`src/rtl/serial_word_comparator.sv`:
```
// Byte-serial magnitude comparator: folds MSB-first A/B byte pairs into a
// less/equal/greater cascade and publishes one registered verdict per word.
module serial_word_comparator #(
  parameter int NBYTES = 4,
  parameter int SIGNED = 0
) (
  input  logic       clk,
  input  logic       rst,
  input  logic       start,
  input  logic       byte_valid,
  input  logic [7:0] a_byte,
  input  logic [7:0] b_byte,
  output logic       ready,
  output logic       busy,
  output logic       done,
  output logic       lt,
  output logic       et,
  output logic       gt
);

  localparam int CW = $clog2(NBYTES + 1);
  localparam logic [CW-1:0] LAST = CW'(NBYTES - 1);

  typedef enum logic [1:0] {S_IDLE, S_RUN, S_DONE} state_t;
  typedef enum logic [1:0] {C_EQ, C_LT, C_GT} casc_t;

  state_t        r_state;
  state_t        w_nextState;
  casc_t         r_casc;
  casc_t         w_nextCasc;
  logic [CW-1:0] r_count;
  logic          r_lt;
  logic          r_et;
  logic          r_gt;
  logic          w_accept;
  logic          w_lastByte;
  logic          w_byteLt;
  logic          w_byteGt;

  assign w_accept   = byte_valid && (r_state == S_RUN);
  assign w_lastByte = (r_count == LAST);

  always_ff @(posedge clk or posedge rst) begin
    if (rst) begin
      r_state <= S_IDLE;
    end else begin
      r_state <= w_nextState;
    end
  end

  always_comb begin
    w_nextState = r_state;
    ready       = 1'b0;
    busy        = 1'b0;
    done        = 1'b0;
    case (r_state)
      S_IDLE: begin
        if (start) begin
          w_nextState = S_RUN;
        end
      end
      S_RUN: begin
        ready = 1'b1;
        busy  = 1'b1;
        if (w_accept && w_lastByte) begin
          w_nextState = S_DONE;
        end
      end
      S_DONE: begin
        busy        = 1'b1;
        done        = 1'b1;
        w_nextState = S_IDLE;
      end
      default: begin
        w_nextState = S_IDLE;
      end
    endcase
  end

  // Only the most significant byte carries the sign, so the signed compare
  // applies to the first pair of the word alone.
  always_comb begin
    if ((SIGNED != 0) && (r_count == '0)) begin
      w_byteLt = $signed(a_byte) < $signed(b_byte);
      w_byteGt = $signed(a_byte) > $signed(b_byte);
    end else begin
      w_byteLt = a_byte < b_byte;
      w_byteGt = a_byte > b_byte;
    end
  end

  always_comb begin
    w_nextCasc = r_casc;
    if (r_casc == C_EQ) begin
      if (w_byteLt) begin
        w_nextCasc = C_LT;
      end else if (w_byteGt) begin
        w_nextCasc = C_GT;
      end
    end
  end

  always_ff @(posedge clk or posedge rst) begin
    if (rst) begin
      r_casc  <= C_EQ;
      r_count <= '0;
      r_lt    <= 1'b0;
      r_et    <= 1'b0;
      r_gt    <= 1'b0;
    end else begin
      if ((r_state == S_IDLE) && start) begin
        r_casc  <= C_EQ;
        r_count <= '0;
      end else if (w_accept) begin
        r_casc  <= w_nextCasc;
        r_count <= r_count + CW'(1);
        // Verdict is loaded on the edge entering DONE so it is valid with done.
        if (w_lastByte) begin
          r_lt <= (w_nextCasc == C_LT);
          r_et <= (w_nextCasc == C_EQ);
          r_gt <= (w_nextCasc == C_GT);
        end
      end
    end
  end

  assign lt = r_lt;
  assign et = r_et;
  assign gt = r_gt;

endmodule

```
`config.mk`:
```
export PLATFORM = asap7
export DESIGN_NAME = serial_word_comparator
export DESIGN_NICKNAME = d
export VERILOG_FILES = /design/src/rtl/serial_word_comparator.sv
export SDC_FILE = /design/constraint.sdc
export NUM_CORES = 1
export LEC_CHECK = 0
export ABC_CLOCK_PERIOD_IN_PS = 235
export CAP_MARGIN = 20
export CORE_AREA = 1 1 6.4 6.6
export CORNER = TC
export CTS_BUF_LIST = BUFx16f_ASAP7_75t_R
export CTS_CLUSTER_DIAMETER = 8
export DETAILED_ROUTE_END_ITERATION = 8
export DIE_AREA = 0 0 7.4 7.6
export DONT_BUFFER_PORTS = 1
export PLACE_DENSITY = 0.68
export SETUP_SLACK_MARGIN = 2.0
export SYNTH_ARGS = -nofsm -noshare
export SYNTH_HDL_FRONTEND = slang
export SYNTH_SLANG_ARGS = --single-unit
```
`constraint.sdc`:
```
# times in ps, capacitances in fF
create_clock -name clk -period 235 [get_ports clk]
set_input_delay 11.75 -clock clk [delete_from_list [all_inputs] [get_ports clk]]
set_output_delay 11.75 -clock clk [all_outputs]
set_load 2 [all_outputs]
```
==> results of run 1 <==
-- repair_timing --
item / 4_1_cts / 5_1_grt
endpoints found under the hold margin: 10 / 0
hold buffers: 2 / 0
endpoints found under the setup margin: 0 / 0
-- Yosys cell counts --
| cell type | instances |
|---|---|
| AND3x1 | 4 |
| AOI21x1 | 2 |
| OA221x2 | 1 |
| MAJx2 | 1 |
| INVx2 | 1 |
| AO22x1 | 1 |
| AO31x2 | 1 |
| NOR2x1 | 3 |
| DFFASRHQNx1 | 10 |
| AO32x1 | 2 |
| AND5x1 | 1 |
| AOI22x1 | 2 |
| TIEHIx1 | 1 |
| XNOR2x2 | 7 |
| NAND2x1 | 4 |
| OA211x2 | 2 |
| AND2x2 | 3 |
| XNOR2x1 | 1 |
| INVx3 | 1 |
| OR4x1 | 1 |
| INVx1 | 18 |
| OR2x2 | 3 |
| AO21x1 | 3 |
| BUFx2 | 1 |
| AND4x1 | 1 |
| NAND3x1 | 1 |
| OR3x1 | 2 |
| OA21x2 | 3 |
| MAJx3 | 1 |
| OAI22x1 | 1 |
-- stage by stage --
step / util [%] / setup WS (ps)
after detailed placement: 43.7 / 8.32
after global routing: 47.7 / 4.24
after floorplan: - / 2.15
after CTS: 47.7 / 11.7
final: 47.7 / 12.0
after global placement: 43.7 / 12.3
-- per-layer routing --
metal / wire (um) / track usage [%] / vias up
M7: 0 / 0 / -
M6: 0 / 0 / 0
M5: 14 / 3.21 / 0
M4: 28 / 2.80 / 12
M3: 81 / 7.92 / 48
M2: 63 / 8.24 / 390
M1: - / - / 294
-- cells by family after synthesis --
kind of cell | synth area share, %
compound gates | 21.2
fa+ha+maj | 2.55
simple gates | 19.8
xor+xnor | 12.0
other cells | 0.403
buf+inv | 9.14
flops | 34.9
-- final timing paths --
path	from	endpoint	slack (ps)
max in group asynchronous	rst	r_casc[0]	219
min	rst	lt	3
min reg2reg	lt	lt	58
min in group clk	byte_valid	r_casc[0]	4
max reg2reg	r_state[0]	et	12
max	r_state[0]	et	12
-- registers in the layout (all words and copies together) (netlist names) --
register	cells
r_casc	2
r_state	2
r_count	3
et	1
lt	1
gt	1
-- report_power, final --
part	total (uW)	switching (uW)	internal, uW	leakage, uW
Sequential	92.9	16.4	76.5	0.00168
Combinational	110	55.8	53.8	0.00600
Clock	114	25.4	89.1	0.00159
Total	317	97.6	219	0.00927
-- worst register-to-register path: cells and delay by family, from the launching register on --
| family | cells | stage delay (ps) |
|---|---|---|
| buffers and inverters | 2 | 32 |
| AND/OR/NAND/NOR | 4 | 94 |
| flip-flops | 1 | 62 |
| AO/OA/AOI/OAI | 1 | 15 |
-- layout make-up --
class / instances / area [um2]
clock inverters: 1 / 0.0583
fillers: 152 / 15.1
tie cells: 10 / 0.437
well taps: 40 / 1.17
multi-input cells: 51 / 6.11
clock buffers: 3 / 0.962
inverters: 20 / 0.933
repair buffers: 4 / 0.321
flip-flops and latches: 10 / 3.79
==> metrics.txt, run 1 <==
type of element launching the critical path register; Rows 20; MaxCap Viol Count 0; drt initial violations 24; crit end category register; Clock Latency Late Sink 35 ps; number of nets in the layout 120; Ports 26; most frequent cells in the layout INVx1, DFFASRHQNx1, TIEHIx1; Mapped Avg Cell Area 0.131 um2; DR vias 744; Pre-antenna DRT Iters 2; clk_skew 0.974 ps; CTS tree done; path depth of the worst reg2reg path 7; Power Total 317 uW; drt via density 5.35; RSZ-0062 raised after global routing false; PortBufs 0; WL/cell 1.36 um; VDD IR max 0.0104 V; final setup TNS 0 ps; Routed WL 189 um; total grt overflow 0; Fmax achieved 4480 MHz; Die X 7.40 um; Yosys top cell by area DFFASRHQNx1; final hold vios 0; Pwr Density 23000 nW/um2; post-layout minimum cycle time 223 ps; CTS sink count 10; post-synth cell types 30; period utilization 94.9%; diode count 0; CP max stage delay 62 ps; H-tree levels 1; Worst-Margin Slew 63.6 ps; outcome finished clean; HPWL after DPL 160 um; CTS clock-pin slew for the worst setup and hold paths 8 ps; Final Hold Slack 3.24 ps; cell area after synthesis 10.8 um2; All-Layer GR Usage 4.44%; CTS resizes 0; P&R area growth vs syn 27.0%; Post-Layout Cell Count 139; top-area cell type share of the netlist area 34.9%; crit-path cells INVx2, AND3x2, AND3x2, NAND2x2, INVx2, NAND2x1, OAI22x1; Max clock buf depth 2; post-synthesis register bit count 10; starting density of the core 37.6%; ranking of synthesized cells by area DFFASRHQNx1, XNOR2x2, INVx1, AND3x1, NAND2x1; critical setup path kind register to register; cell area after layout 13.8 um2; Ys Warns 1; GPL Wtd Cong 0.484; critical path depth 7; Setup Buffers After CTS 0; hold crit path type input pin to async pin; delay-heaviest family, CP simple AND/OR/NAND/NOR gates; core area 28.9 um2; CTS Buf Count 3; worst path bufs/invs 2; Mapped Cells 83; Max Fanout on Critical Path 4; largest net degree at the start of global routing 11; commonest non-fill, non-tap cell in the layout INVx1; Die ar. 56.2 um2; vias in the first global route 729; endpoints failing setup 0; drt drc 0; critical path arrival 237 ps; DP Cell Count 133; slowest stage cell, crit path DFFASRHQNx1; layout cell share with drive strength beyond 1 36.4%; ANT nets after route 0; CTS root buffer BUFx16f; die height 7.60 um; cell leakage power 0.00927 uW; sequential share of the synthesized area 34.9%; slew margin rel. 80.1%; Worst EP required 249 ps; Post-DP Area 12.6 um2; first-pass GRT wire length 309 um; Max Slew Vio Count 0
Note: power is estimated with default switching activity, not from simulation.
==> run 2: changes to the inputs <==
- ABC_CLOCK_PERIOD_IN_PS: 235 -> 280
- PLACE_DENSITY: 0.68 -> 0.67
- clock period: 235 -> 280 ps (I/O delays scaled with it)
==> metrics.txt, run 2 (synthesis results as in run 1) <==
die height 7.60 um (unchanged); H-tree levels 1 (unchanged); Rows 20 (unchanged); endpoints failing setup 0 (unchanged); GRT M3 Usage 8.19% (+0.28 points); path depth of the worst reg2reg path 7 (unchanged); total grt overflow 0 (unchanged); crit end category register; share of power burned in combinational logic 33.5% (-1.1 points); Worst-Margin Slew 61.6 ps (-1.97 ps); final worst slack 22.8 ps (+10.8 ps); fillers 155 (+2.0%); Pwr Density 19300 nW/um2 (-16%); WL/cell 1.34 um (-1.2%); Clock Power Share 37.0% (+0.9 points); vias in the first global route 771 (+5.8%); number of nets in the layout 118 (-1.7%); RSZ-0062 raised after global routing false; commonest non-fill, non-tap cell in the layout INVx1; core area 28.9 um2 (unchanged); sequential group share of total power 29.5% (+0.2 points); hold crit path type input pin to async pin; ANT nets after route 0 (unchanged); GPL Wtd Cong 0.464 (-4.1%); M4 usage 2.10% (-0.70 points); Pre-antenna DRT Iters 2 (unchanged); max reg flops 3 (unchanged); period utilization 91.9% (-3.0 points); Ports 26 (unchanged); GR Layer Usage M2 7.93% (-0.31 points); reg2reg end et; Int Power 181 uW (-18%); PortBufs 0 (unchanged); clk_skew 1.15 ps (+0.176 ps); largest net degree at the start of global routing 11 (unchanged); MaxCap Viol Count 0 (unchanged); DR vias 743 (-0.13%); Psw 80.6 uW (-17%); Routed WL 184 um (-2.6%); grt peak-use layer M3; HPWL after DPL 155 um (-3.1%); starting density of the core 37.6% (unchanged); outcome finished clean; CTS clock-pin slew for the worst setup and hold paths 8 ps (about the same); largest reg by FF count r_count; Max Fanout on Critical Path 5 (+1); final setup TNS 0 ps (unchanged); diode count 0 (unchanged); P&R area growth vs syn 24.5%; first-pass GRT wire length 307 um (-0.65%); VDD IR max 0.00885 V (-15%); Worst EP required 293 ps (+45 ps); All-Layer GR Usage 4.42% (-0.022 points); Setup Buffers After CTS 0 (unchanged); switching part of the total power 30.8% (+0.048 points); CTS Buf Count 3 (unchanged); reg2reg setup slack 23 ps (+11 ps); final hold vios 0 (unchanged); critical setup path kind register to register; type of element launching the critical path register; CTS sink count 10 (unchanged); Final Hold Slack 4.67 ps (+1.43 ps); drt drc 0 (unchanged); Fmax achieved 3890 MHz (-13%); Clock Latency Late Sink 35 ps (about the same); Max Slew Vio Count 0 (unchanged); cell leakage power 0.00879 uW (-5.2%); CTS root buffer BUFx16f; slew margin rel. 80.7% (+0.62 points); drt via density 5.42 (+1.3%); Max clock buf depth 2 (unchanged); Die ar. 56.2 um2 (unchanged); CTS resizes 0 (unchanged); most frequent cells in the layout INVx1, DFFASRHQNx1, TIEHIx1; Place WS 20.9 ps (+12.6 ps); Top Registers r_count (3), r_casc (2), r_state (2); layout cell share with drive strength beyond 1 30.9% (-5.4 points); CTS tree done; critical path arrival 270 ps (+34 ps); R2R Path Start r_state[0]; post-layout minimum cycle time 257 ps (+34.2 ps); Die X 7.40 um (unchanged); drt initial violations 6 (-75%)
-- run 2: cell count changes in the layout (fill, tap and decap cells not counted) --
| cell | previous run | this run |
|---|---|---|
| INVx2 | 3 | 2 |
| BUFx3 | 2 | 0 |
| NAND2x1 | 3 | 4 |
| AND3x2 | 2 | 0 |
| NAND2x2 | 1 | 0 |
| INVx1 | 17 | 18 |
| AND3x1 | 2 | 4 |
-- run 2: final cells by class --
cell class                 instances  area, um2  share of cell area (%)
clock buffer                       3      0.962                    7.13
timing repair buffer               2      0.146                    1.08
sequential                        10       3.79                    28.1
clock inverter                     1     0.0583                   0.432
tie                               10      0.437                    3.24
tap                               40       1.17                    8.64
inverter                          20      0.919                    6.80
multi-input combinational         51       6.02                    44.6
-- run 2: how the worst max path moves through the flow --
| stage | from | end | slack (ps) | cells after the start |
|---|---|---|---|---|
| 2_1_floorplan | r_state[0] | et | 33 | 7 |
| 3_3_place_gp | r_state[0] | et | 26 | 7 |
| 3_5_place_dp | r_state[0] | et | 21 | 7 |
| 4_1_cts | r_state[0] | et | 25 | 7 |
| 5_1_grt | r_state[0] | et | 12 | 7 |
| 6_report | r_state[0] | et | 23 | 7 |
-- run 2: metrics by stage --
stage	area [um2]	util (%)	total power, uW	instances
floorplan	11.2	-	157	92
global placement	12.3	42.7	165	131
detailed placement	12.3	42.7	165	131
CTS	13.5	46.8	263	137
global route	13.5	46.8	270	137
finish	13.5	46.8	261	137
-- run 2: power by group through the flow --
stage | Combinational, uW | Clock, uW | Sequential [uW]
final | 87.5 | 96.7 | 76.9
after detailed placement | 87.4 | 0 | 77.7
after global routing | 92.6 | 99.2 | 78.6
after global placement | 87.2 | 0 | 77.4
after CTS | 88.2 | 97.7 | 77.1
after floorplan | 81.4 | 0 | 75.9
-- run 2: routing by layer --
| layer | wire, um | up-vias |
|---|---|---|
| M1 | - | 289 |
| M2 | 59 | 391 |
| M3 | 84 | 43 |
| M4 | 15 | 20 |
| M5 | 24 | 0 |
| M6 | 0 | 0 |
| M7 | 0 | - |
-- run 2: timing repair --
action                                  4_1_cts  5_1_grt
endpoints found under the hold margin        10        0
hold buffers                                  2        0
endpoints found under the setup margin        0        0
-- run 2: worst max-delay path: stages (launching register included) --
cell and delay [ps]:
DFFASRHQNx1 58, INVx1 21, AND3x1 40, AND3x1 39, NAND2x1 28, INVx2 22, NAND2x1 13, OAI22x1 15
